## src/rtl/exp_series_sequencer.sv

```systemverilog
// exp_series_sequencer: computes e^x (IEEE-754 binary32) as a truncated Taylor
// series by time-sharing one external add/multiply operator port.
// Each iteration k does term *= x, then term *= 1/k (for k >= 2), then sum += term.
// Optional build macro EXP_SEQ_EARLY_EXIT_EN: stop as soon as the last added
// term can no longer change the running sum.
module exp_series_sequencer #(
  parameter int NUM_TERMS = 4
) (
  input  logic        clock,
  input  logic        reset,
  input  logic        s_x_tvalid,
  output logic        s_x_tready,
  input  logic [31:0] s_x_tdata,
  output logic        m_result_tvalid,
  input  logic        m_result_tready,
  output logic [31:0] m_result_tdata,
  output logic        op_tvalid,
  input  logic        op_tready,
  output logic        op_sel,
  output logic [31:0] op_a_tdata,
  output logic [31:0] op_b_tdata,
  input  logic        op_result_tvalid,
  input  logic [31:0] op_result_tdata,
  output logic        busy
);

  typedef enum logic [2:0] {
    IDLE      = 3'd0,
    MUL_X     = 3'd1,
    MUL_RECIP = 3'd2,
    ADD       = 3'd3,
    WAIT      = 3'd4,
    DONE      = 3'd5
  } state_t;

  localparam logic [2:0]  K_LAST = 3'(NUM_TERMS - 1);
  localparam logic [31:0] FP_ONE = 32'h3F800000;

  // Reciprocal ROM: 1/k in binary32, correctly rounded.
  function automatic logic [31:0] recip(input logic [2:0] k);
    case (k)
      3'd2:    recip = 32'h3F000000;
      3'd3:    recip = 32'h3EAAAAAB;
      3'd4:    recip = 32'h3E800000;
      3'd5:    recip = 32'h3E4CCCCD;
      3'd6:    recip = 32'h3E2AAAAB;
      3'd7:    recip = 32'h3E124925;
      default: recip = FP_ONE;
    endcase
  endfunction

  state_t      state_r, state_s;
  state_t      ret_r, ret_s;
  logic [31:0] x_r, x_s;
  logic [31:0] term_r, term_s;
  logic [31:0] sum_r, sum_s;
  logic [2:0]  k_r, k_s;
  logic        op_tvalid_r, op_tvalid_s;
  logic        op_sel_r, op_sel_s;
  logic [31:0] op_a_r, op_a_s;
  logic [31:0] op_b_r, op_b_s;
  logic        s_x_tready_r, s_x_tready_s;
  logic        m_tvalid_r, m_tvalid_s;
  logic [31:0] m_tdata_r, m_tdata_s;
  logic        busy_r, busy_s;
  logic        early_exit_s;

`ifdef EXP_SEQ_EARLY_EXIT_EN
  // Term is zero/denormal or more than 24 binades below the new sum.
  assign early_exit_s = (term_r[30:23] == 8'd0) ||
                        (({1'b0, term_r[30:23]} + 9'd24) < {1'b0, op_result_tdata[30:23]});
`else
  assign early_exit_s = 1'b0;
`endif

  assign s_x_tready      = s_x_tready_r;
  assign m_result_tvalid = m_tvalid_r;
  assign m_result_tdata  = m_tdata_r;
  assign op_tvalid       = op_tvalid_r;
  assign op_sel          = op_sel_r;
  assign op_a_tdata      = op_a_r;
  assign op_b_tdata      = op_b_r;
  assign busy            = busy_r;

  // Next-state and next-output logic; every output is registered in the block below.
  always_comb begin
    state_s      = state_r;
    ret_s        = ret_r;
    x_s          = x_r;
    term_s       = term_r;
    sum_s        = sum_r;
    k_s          = k_r;
    op_tvalid_s  = op_tvalid_r;
    op_sel_s     = op_sel_r;
    op_a_s       = op_a_r;
    op_b_s       = op_b_r;
    s_x_tready_s = 1'b0;
    m_tvalid_s   = m_tvalid_r;
    m_tdata_s    = m_tdata_r;
    busy_s       = busy_r;
    case (state_r)
      IDLE: begin
        if (s_x_tvalid && s_x_tready_r) begin
          x_s     = s_x_tdata;
          term_s  = FP_ONE;
          sum_s   = FP_ONE;
          k_s     = 3'd1;
          busy_s  = 1'b1;
          state_s = MUL_X;
        end else begin
          s_x_tready_s = 1'b1;
        end
      end
      MUL_X: begin
        if (!op_tvalid_r) begin
          op_tvalid_s = 1'b1;
          op_sel_s    = 1'b1;
          op_a_s      = term_r;
          op_b_s      = x_r;
        end else if (op_tready) begin
          op_tvalid_s = 1'b0;
          ret_s       = MUL_X;
          state_s     = WAIT;
        end else begin
          op_tvalid_s = 1'b1;
        end
      end
      MUL_RECIP: begin
        if (!op_tvalid_r) begin
          op_tvalid_s = 1'b1;
          op_sel_s    = 1'b1;
          op_a_s      = term_r;
          op_b_s      = recip(k_r);
        end else if (op_tready) begin
          op_tvalid_s = 1'b0;
          ret_s       = MUL_RECIP;
          state_s     = WAIT;
        end else begin
          op_tvalid_s = 1'b1;
        end
      end
      ADD: begin
        if (!op_tvalid_r) begin
          op_tvalid_s = 1'b1;
          op_sel_s    = 1'b0;
          op_a_s      = sum_r;
          op_b_s      = term_r;
        end else if (op_tready) begin
          op_tvalid_s = 1'b0;
          ret_s       = ADD;
          state_s     = WAIT;
        end else begin
          op_tvalid_s = 1'b1;
        end
      end
      WAIT: begin
        if (op_result_tvalid) begin
          case (ret_r)
            MUL_X: begin
              term_s  = op_result_tdata;
              state_s = (k_r >= 3'd2) ? MUL_RECIP : ADD;
            end
            MUL_RECIP: begin
              term_s  = op_result_tdata;
              state_s = ADD;
            end
            ADD: begin
              sum_s = op_result_tdata;
              if ((k_r == K_LAST) || early_exit_s) begin
                m_tvalid_s = 1'b1;
                m_tdata_s  = op_result_tdata;
                state_s    = DONE;
              end else begin
                k_s     = k_r + 3'd1;
                state_s = MUL_X;
              end
            end
            default: begin
              state_s = IDLE;
            end
          endcase
        end else begin
          state_s = WAIT;
        end
      end
      DONE: begin
        if (m_tvalid_r && m_result_tready) begin
          m_tvalid_s   = 1'b0;
          busy_s       = 1'b0;
          s_x_tready_s = 1'b1;
          state_s      = IDLE;
        end else begin
          state_s = DONE;
        end
      end
      default: begin
        op_tvalid_s = 1'b0;
        m_tvalid_s  = 1'b0;
        busy_s      = 1'b0;
        state_s     = IDLE;
      end
    endcase
  end

  // State and output registers with synchronous reset.
  always_ff @(posedge clock) begin
    if (reset) begin
      state_r      <= IDLE;
      ret_r        <= IDLE;
      x_r          <= 32'h00000000;
      term_r       <= FP_ONE;
      sum_r        <= FP_ONE;
      k_r          <= 3'd1;
      op_tvalid_r  <= 1'b0;
      op_sel_r     <= 1'b0;
      op_a_r       <= 32'h00000000;
      op_b_r       <= 32'h00000000;
      s_x_tready_r <= 1'b0;
      m_tvalid_r   <= 1'b0;
      m_tdata_r    <= 32'h00000000;
      busy_r       <= 1'b0;
    end else begin
      state_r      <= state_s;
      ret_r        <= ret_s;
      x_r          <= x_s;
      term_r       <= term_s;
      sum_r        <= sum_s;
      k_r          <= k_s;
      op_tvalid_r  <= op_tvalid_s;
      op_sel_r     <= op_sel_s;
      op_a_r       <= op_a_s;
      op_b_r       <= op_b_s;
      s_x_tready_r <= s_x_tready_s;
      m_tvalid_r   <= m_tvalid_s;
      m_tdata_r    <= m_tdata_s;
      busy_r       <= busy_s;
    end
  end

endmodule

```

## config.mk

```make
export PLATFORM = ihp-sg13g2
export DESIGN_NAME = exp_series_sequencer
export DESIGN_NICKNAME = d
export VERILOG_FILES = /design/src/rtl/exp_series_sequencer.sv
export SDC_FILE = /design/constraint.sdc
export NUM_CORES = 1
export LEC_CHECK = 0
export ABC_CLOCK_PERIOD_IN_PS = 3000
export BUFFER_PORTS_ARGS = -buffer_cell sg13g2_buf_2
export CAP_MARGIN = 15
export CORE_MARGIN = 25
export CORE_UTILIZATION = 61
export DETAILED_ROUTE_END_ITERATION = 6
export GPL_ROUTABILITY_DRIVEN = 0
export GPL_TIMING_DRIVEN = 0
export MAX_ROUTING_LAYER = Metal4
export PLACE_DENSITY = 0.86
export SLEW_MARGIN = 5
export SYNTH_ARGS = -nofsm -noshare
export SYNTH_HDL_FRONTEND = slang
export SYNTH_SLANG_ARGS = --single-unit
```

## constraint.sdc

```tcl
create_clock -name clock -period 3 [get_ports clock]
set_input_delay 0.3 -clock clock [delete_from_list [all_inputs] [get_ports clock]]
set_output_delay 0.3 -clock clock [all_outputs]
set_load 0.05 [all_outputs]
```

# Word-level counts from Yosys, hierarchy flattened
# Index checks and enable logic that the tools add are counted.
classes:
  add_sub_neg: 1
  magnitude_cmp: 1
  eq_ne: 33
  n_mux: 50
  n_bitwise: 2
  reduce_logical: 23
op_table:
  columns: ["operator", "n"]
  rows:
  - ["32-bit 2-to-1 mux", 9]
  - ["32-bit case mux with 2 select lines", 3]
  - ["25-bit case mux with 6 select lines", 1]
  - ["32-bit case mux with 3 select lines", 1]
  - ["3-bit 2-to-1 mux", 15]
  - ["2-bit inequality test, second input constant", 17]
  - ["3-bit by 2-bit equality test with 1-bit output, second input constant", 6]
  - ["3-bit equality test, second input constant", 6]
  - ["3-bit case mux with 3 select lines", 2]
  - ["4-bit AND reduction", 4]
  - ["1-bit 2-to-1 mux", 12]
  - ["3-bit case mux with 4 select lines", 1]
  - ["5-bit AND reduction", 2]
  - ["3-bit AND reduction", 3]
  - ["4-bit OR reduction", 2]
  - ["7-bit AND reduction", 1]
  - ["3-bit by 1-bit equality test with 1-bit output, second input constant", 2]
  - ["1-bit case mux with 2 select lines", 3]
  - ["1-bit case mux with 3 select lines", 2]
  - ["3-bit case mux with 2 select lines", 1]
  - ["3-bit OR reduction", 2]
  - ["2-bit by 1-bit inequality test with 1-bit output, second input constant", 2]
  - ["2-bit nonzero test", 2]
  - ["2-bit OR reduction", 2]
  - ["7 further kinds", 9]
word_totals:
  ff_bits: 206
  in_bits: 70
  out_inout_bits: 101
  word_cells: 124

# Depth between registers and ports, before layout
# Gate-level depths: netlist of the first run.
depth:
  ltp_word: 5
  depth_mapped: 11
  mapped_depth_nobuf: 5

# Worst setup path before layout of the first run
# No wires, ideal clock.
synth_timing:
  path_kind: "reg-to-reg"
  start: "reg s_x_tready_r (netlist: s_x_tready)"
  end: "reg sum_r[10]"
  setup_ps: 128
  arrival_ps: 1163
  required_time_ps: 2872
  slack_ps: 1709
  path_stages_with_launch: 9
  n_path_buf: 3
  period_less_slack_ps: 1291
  cell_sequence: "dfrbpq_1 nand2_1 or4_1 buf_2 a22oi_1 buf_8 buf_16 nand3_1 a21oi_2"
synth_via:
  elab_chain_len: 3
synth_lines:
  columns: ["element", "line", "text"]
  rows:
  - ["start: declaration", "62", "logic s_x_tready_r, s_x_tready_s;"]
  - ["start signal: assignment", "233", "s_x_tready_r <= s_x_tready_s;"]
  - ["1-bit logical AND", "103", "if (s_x_tvalid && s_x_tready_r) begin"]
  - ["2-bit inequality test (no source line)", null, null]
  - ["4-bit AND reduction (no source line)", null, null]
  - ["end signal: assignment", "227", "sum_r <= sum_s;"]
  - ["end: declaration", "56", "logic [31:0] sum_r, sum_s;"]
# No other way between the ends.
# A chain may end at the register's enable or synchronous reset.

# Final worst setup path of the first run
layout_timing:
  start: "reg state_r[1]"
  end: "reg term_r[27]"
layout_via:
  elab_chain_len: 3
  word_cells_on_any_way: 8
  classes_between: "eq/ne: 4; mux: 1; reduce/logical: 3"
layout_lines:
  columns: ["element", "line", "text"]
  rows:
  - ["start: declaration", "52", "state_t state_r, state_s;"]
  - ["start signal: assignment", "223", "state_r <= state_s;"]
  - ["3-bit equality test or 3-bit logical NOT (tied branches)", "101", "case (state_r)"]
  - ["2-bit inequality test (no source line) or 2-bit nonzero test (tied branches)", null, null]
  - ["4-bit AND reduction (no source line)", null, null]
  - ["end signal: assignment", "226", "term_r <= term_s;"]
  - ["end: declaration", "55", "logic [31:0] term_r, term_s;"]
# Several ways; a longest one is shown, not always the timed one.

==> impl_metrics.toml, run 1 <==
[final_layout]
stdcell_area_um2 = 23400
drive_above_1_share = 0.188
n_fill_cell = 1162
num_antenna_cells = 0
final_nets = 1673
utilization = 0.796
multi_input_area_um2 = 6880
area_growth_pct = 27.7
regArea_um2 = 10000

[flow_run]
drv_cap = 0

[sta]
clock.fmax_ghz = 0.467
hold_violations = 0
tightest_slew_ps = 332
relSlewSlack = 0.868
period_needed_ps = 2140
drv_fanout = 0
period_share = 0.714
skew_ps = 9.82
tns_ps = 0
setup_viol = 0
drv_slew = 0
rsz0062_at_grt = "false"

[clock_network]
cts_tree = "built"
clock_latency_ps = 300
clock_sinks = 205
hold_buffers = 0
clk_pin_slew_ps = 30
h-tree-depth = 2
postCtsSetupBuffers = 0
cts-root-buf = "buf_8"
cts_buffers = 31
ctsLongestPathBuffers = 3
post_cts_resized = 0

[global_routing]
antenna_found_initial = 0
grt_pass1_wl_mm = 71.3
grt-ovfl-total = 0
grt_max_degree = 9
grtUsageTotal = 0.171
grt_pass1_vias = 9465

[detailed_routing]
finalWirelength_mm = 47.9
vias_per_cell = 6.01
vias = 9643
first_pass_iters = 5
final_antenna_net_count = 0
wl_per_cell_um = 29.9
dr.first_iter.drc_count = 792
drc_errors = 0

[worst_hold_path]
holdCritPathClass = "input pin to flip-flop"
holdPathStages = 3

[synth]
yosys_warnings = 1
ys_types = 32
postSynthCellCount = 1107
dominantRegCellSynth = "dfrbpq_1"
netlist_area_um2 = 18300
synth_seq_cells = 205
yosys-top-cells-area = "dfrbpq_1, nand2_1, a21oi_1"
ys_top_cells_by_count = "nand2_1, dfrbpq_1, a21oi_1, nor2_1, o21ai_1"
avgSynthCellArea_um2 = 16.6
synth_top_area_cell = "dfrbpq_1"
synth_top_area_frac = 0.548
seq_area_frac_synth = 0.548
yosysMostFrequentCell = "nand2_1"

[floorplan]
pin_count = 171
die_h_um = 223
dieArea_um2 = 49900
die_x_um = 223
rows = 45
well_tap_count = 0
initial_core_util = 0.624
fp.coreArea_um2 = 29400

[power]
ir_drop_mv = 11.9
p_leak_nw = 539
power_density_nw_per_um2 = 285

[worst_setup_path]
path_common_cell = "buf_1"
crit_chain = "buf_16 > nor2_2 > buf_8 > buf_1 > and2_1 > buf_8 > buf_1 > a22oi_1 > buf_8 > buf_16 > buf_1 > buf_16 > buf_1 > nor3_2 > a21oi_2"
crit_path_start_kind = "flip-flop"
arrival_ps = 2310
max_stage_delay_ps = 200
critPathRequiredTime_ps = 3170
crit_type = "flip-flop to flip-flop"
crit_slowest_cell = "dfrbpq_1"
path_max_fanout = 8
end_kind = "flip-flop"
r2r_cells = 15

[placed_design]
hpwl_mm = 39.2
placed_cell_area_um2 = 22000
numPortBuffers = 169

[run_status]
status = "complete, no violations"
final timing paths:
kind	slack, ps	startpoint	endpoint
max	860	state_r[1]	term_r[27]
min	170	s_x_tdata[22]	x_r[22]
max reg2reg	860	state_r[1]	term_r[27]
min reg2reg	290	op_a_tdata[13]	op_a_tdata[13]
stage by stage:
step | worst slack, ps | instances | hold slack [ps] | power, W
after CTS | 894 | 1604 | 154 | 0.00666
after floorplan | 1710 | 1311 | 278 | 0.00417
after global routing | 771 | 1604 | 149 | 0.00681
final | 859 | 1604 | 170 | 0.00668
after detailed placement | 923 | 1570 | 289 | 0.00440
after global placement | 1530 | 1480 | 283 | 0.00435
layout make-up:
cell class	instances	share of cell area
tie cells	205	0.0636
flip-flops and latches	205	0.429
inverters	12	0.00279
clock buffers	34	0.0603
multi-input cells	784	0.294
plain buffers	105	0.0571
repair buffers	259	0.0934
state kept, by name, summed over array words and instances (netlist names), 3 cells and up:
signal / cells
m_result_tdata: 32
op_a_tdata: 32
op_b_tdata: 32
sum_r: 32
term_r: 32
x_r: 32
k_r: 3
state_r: 3
report_power, final:
| part | switching, W | internal [W] | total, W |
|---|---|---|---|
| Clock | 0.000794 | 0.00149 | 0.00229 |
| Sequential | 0.0000290 | 0.00377 | 0.00380 |
| Combinational | 0.000397 | 0.000188 | 0.000585 |
routing by layer:
metal | wire length (um) | vias up | track usage
Metal5 | 0 | - | -
Metal4 | 3930 | 0 | 0.00714
Metal3 | 20700 | 535 | 0.191
Metal2 | 23300 | 4418 | 0.311
Metal1 | - | 4690 | -
worst max-delay path: cells and delay by family (launching register included):
| kind | cells | cell delay (ps) |
|---|---|---|
| AOI/OAI and AO/OA | 2 | 210 |
| and+or+nand+nor | 3 | 330 |
| buffers and inverters | 10 | 1260 |
| DFF | 1 | 200 |
kinds of logic (layout without fill, tap and decap cells):
logic type | after synthesis | count (layout) | synth area share
other | 1 | 205 | 0.000396
AOI/OAI and AO/OA | 303 | 303 | 0.164
xor gates and xnor gates | 4 | 4 | 0.00317
DFF | 205 | 205 | 0.548
buffers and inverters | 117 | 410 | 0.0764
and+or+nand+nor | 477 | 477 | 0.208
placed cells by master (no fill, tap or decap), types with 5 or more instances in the layout:
cell	netlist	final
a21oi_2	28	28
nand2_1	237	237
nand3_1	70	70
buf_4	7	7
buf_16	8	36
nor2_1	93	93
nor3_1	28	28
buf_2	39	208
nor2b_1	5	5
nand2b_1	8	8
a21oi_1	170	170
inv_1	12	12
buf_1	42	132
buf_8	9	15
tiehi	1	205
and2_1	10	10
a21o_1	13	13
a221oi_1	10	10
nand3b_1	5	5
a22oi_1	5	5
o21ai_1	77	77
dfrbpq_1	205	205
Note: power is estimated with default switching activity, not from simulation.
==> inputs of run 2 (changes only) <==
--- a/config.mk
+++ b/config.mk
@@ -5,16 +5,16 @@
 export SDC_FILE = /design/constraint.sdc
 export NUM_CORES = 1
 export LEC_CHECK = 0
-export ABC_CLOCK_PERIOD_IN_PS = 3000
+export ABC_CLOCK_PERIOD_IN_PS = 2200
 export BUFFER_PORTS_ARGS = -buffer_cell sg13g2_buf_2
 export CAP_MARGIN = 15
 export CORE_MARGIN = 25
-export CORE_UTILIZATION = 61
+export CORE_UTILIZATION = 57
 export DETAILED_ROUTE_END_ITERATION = 6
 export GPL_ROUTABILITY_DRIVEN = 0
 export GPL_TIMING_DRIVEN = 0
 export MAX_ROUTING_LAYER = Metal4
-export PLACE_DENSITY = 0.86
+export PLACE_DENSITY = 0.81
 export SLEW_MARGIN = 5
 export SYNTH_ARGS = -nofsm -noshare
 export SYNTH_HDL_FRONTEND = slang
==> constraint.sdc (replaced) <==
create_clock -name clock -period 2.2 [get_ports clock]
set_input_delay 0.22 -clock clock [delete_from_list [all_inputs] [get_ports clock]]
set_output_delay 0.22 -clock clock [all_outputs]
set_load 0.05 [all_outputs]
==> impl_metrics.toml, run 2 (synthesis gave the netlist of run 1 again) <==
[final_layout]
drive_above_1_share = 0.188
num_antenna_cells = 0
utilization = 0.738
final_nets = 1673
area_growth_pct = 27.7
final_common_cell = "nand2_1"
final_cell_mix = "nand2_1, buf_2, dfrbpq_1, tiehi, a21oi_1"

[worst_hold_path]
holdCritPathClass = "input pin to flip-flop"

[run_status]
status = "complete, no violations"

[floorplan]
well_tap_count = 0
die_x_um = 229
fp.coreArea_um2 = 31700
pin_count = 171
initial_core_util = 0.578
die_h_um = 229
dieArea_um2 = 52600
rows = 47

[power]
ir_drop_mv = 13.2
p_leak_nw = 666
power_density_nw_per_um2 = 389

[sta]
drv_slew = 0
clock.fmax_ghz = 0.480
period_needed_ps = 2080
rsz0062_at_grt = "false"
skew_ps = 8.01
relSlewSlack = 0.880
tns_ps = 0
setup_viol = 0
drv_fanout = 0
tightest_slew_ps = 301
hold_violations = 0
period_share = 0.947

[global_routing]
grt_max_degree = 9
antenna_found_initial = 0
grtUsageTotal = 0.166
metal3_usage = 0.187
metal2_usage = 0.301
busiest_layer = "Metal2"
grt-ovfl-total = 0
grt_pass1_wl_mm = 70.5
grt_pass1_vias = 9455
global_route.usage.metal4 = 0.00219

[worst_setup_path]
crit_slowest_cell = "dfrbpq_1"
end_kind = "flip-flop"
crit_type = "flip-flop to flip-flop"
crit_chain = "buf_16 > nor2_2 > buf_8 > buf_1 > and2_1 > buf_8 > buf_2 > a22oi_1 > buf_8 > buf_16 > buf_1 > buf_16 > buf_1 > nor3_2 > a21oi_2"
arrival_ps = 2260
critPathRequiredTime_ps = 2380
max_stage_delay_ps = 200
path_max_fanout = 8
crit_path_start_kind = "flip-flop"
critPathBufInv = 10
crit_family = "buffers and inverters"

[detailed_routing]
dr.first_iter.drc_count = 697
finalWirelength_mm = 48.1
final_antenna_net_count = 0
first_pass_iters = 5
vias_per_cell = 5.90
drc_errors = 0
wl_metal4_mm = 2.95
wl_metal2_mm = 24.0
wl_per_cell_um = 30.0
metal3WireLength_mm = 21.1
vias = 9456

[clock_network]
clock_sinks = 205
h-tree-depth = 2
cts_tree = "built"
hold_buffers = 0
ctsLongestPathBuffers = 3
cts_buffers = 31
clk_pin_slew_ps = 30
clock_latency_ps = 300
cts-root-buf = "buf_8"

[placed_design]
hpwl_mm = 39.8
numPortBuffers = 169

[flow_run]
drv_cap = 0
-- run 2: layout make-up --
cell class | instances | area [um^2]
fillers | 1444 | 8320
plain buffers | 105 | 1340
flip-flops and latches | 205 | 10000
tie cells | 205 | 1490
multi-input cells | 784 | 6880
inverters | 12 | 65.3
repair buffers | 259 | 2190
clock buffers | 34 | 1410
-- run 2: metrics by stage --
step	setup WS [ps]	cells	total power, W	hold WS, ps	cell area, um^2
floorplan	909	1311	0.00569	278	19800
detailed placement	78.5	1570	0.00600	286	22000
finish	116	1604	0.00911	92.6	23400
global placement	813	1480	0.00593	282	21300
global route	33.0	1604	0.00930	65.4	23400
CTS	63.1	1604	0.00909	74.3	23400
-- run 2: worst register-to-register path, stage delays in order (launching register included) --
cell	delay, ps
dfrbpq_1	200
buf_16	90
nor2_2	70
buf_8	80
buf_1	160
and2_1	150
buf_8	80
buf_2	130
a22oi_1	130
buf_8	130
buf_16	80
buf_1	170
buf_16	130
buf_1	190
nor3_2	130
a21oi_2	50
-- run 2: layer usage --
layer	part of all wire	vias to the layer above
Metal5	0	-
Metal4	0.061	0
Metal3	0.44	403
Metal2	0.50	4363
Metal1	-	4690
-- run 2: report_power, final --
group	internal (W)	switching, W
clock network	0.00204	0.00109
logic	0.000256	0.000543
registers	0.00515	0.0000382
-- run 2: path summary, 6_finish.rpt --
kind / cells past startpoint / startpoint / to / slack, ps
worst min register to register: 2 / op_a_tdata[16] / op_a_tdata[16] / 290
worst max register to register: 15 / state_r[1] / term_r[29] / 120
worst max-delay path: 15 / state_r[1] / term_r[29] / 120
worst min-delay path: 3 / s_x_tdata[27] / x_r[27] / 90
-- run 2: what timing repair did --
action | in CTS | in global routing
resized for setup | 0 | 1
setup buffers | 0 | 0
endpoints found under the setup margin | 0 | 5
hold endpoints to repair | 0 | 0
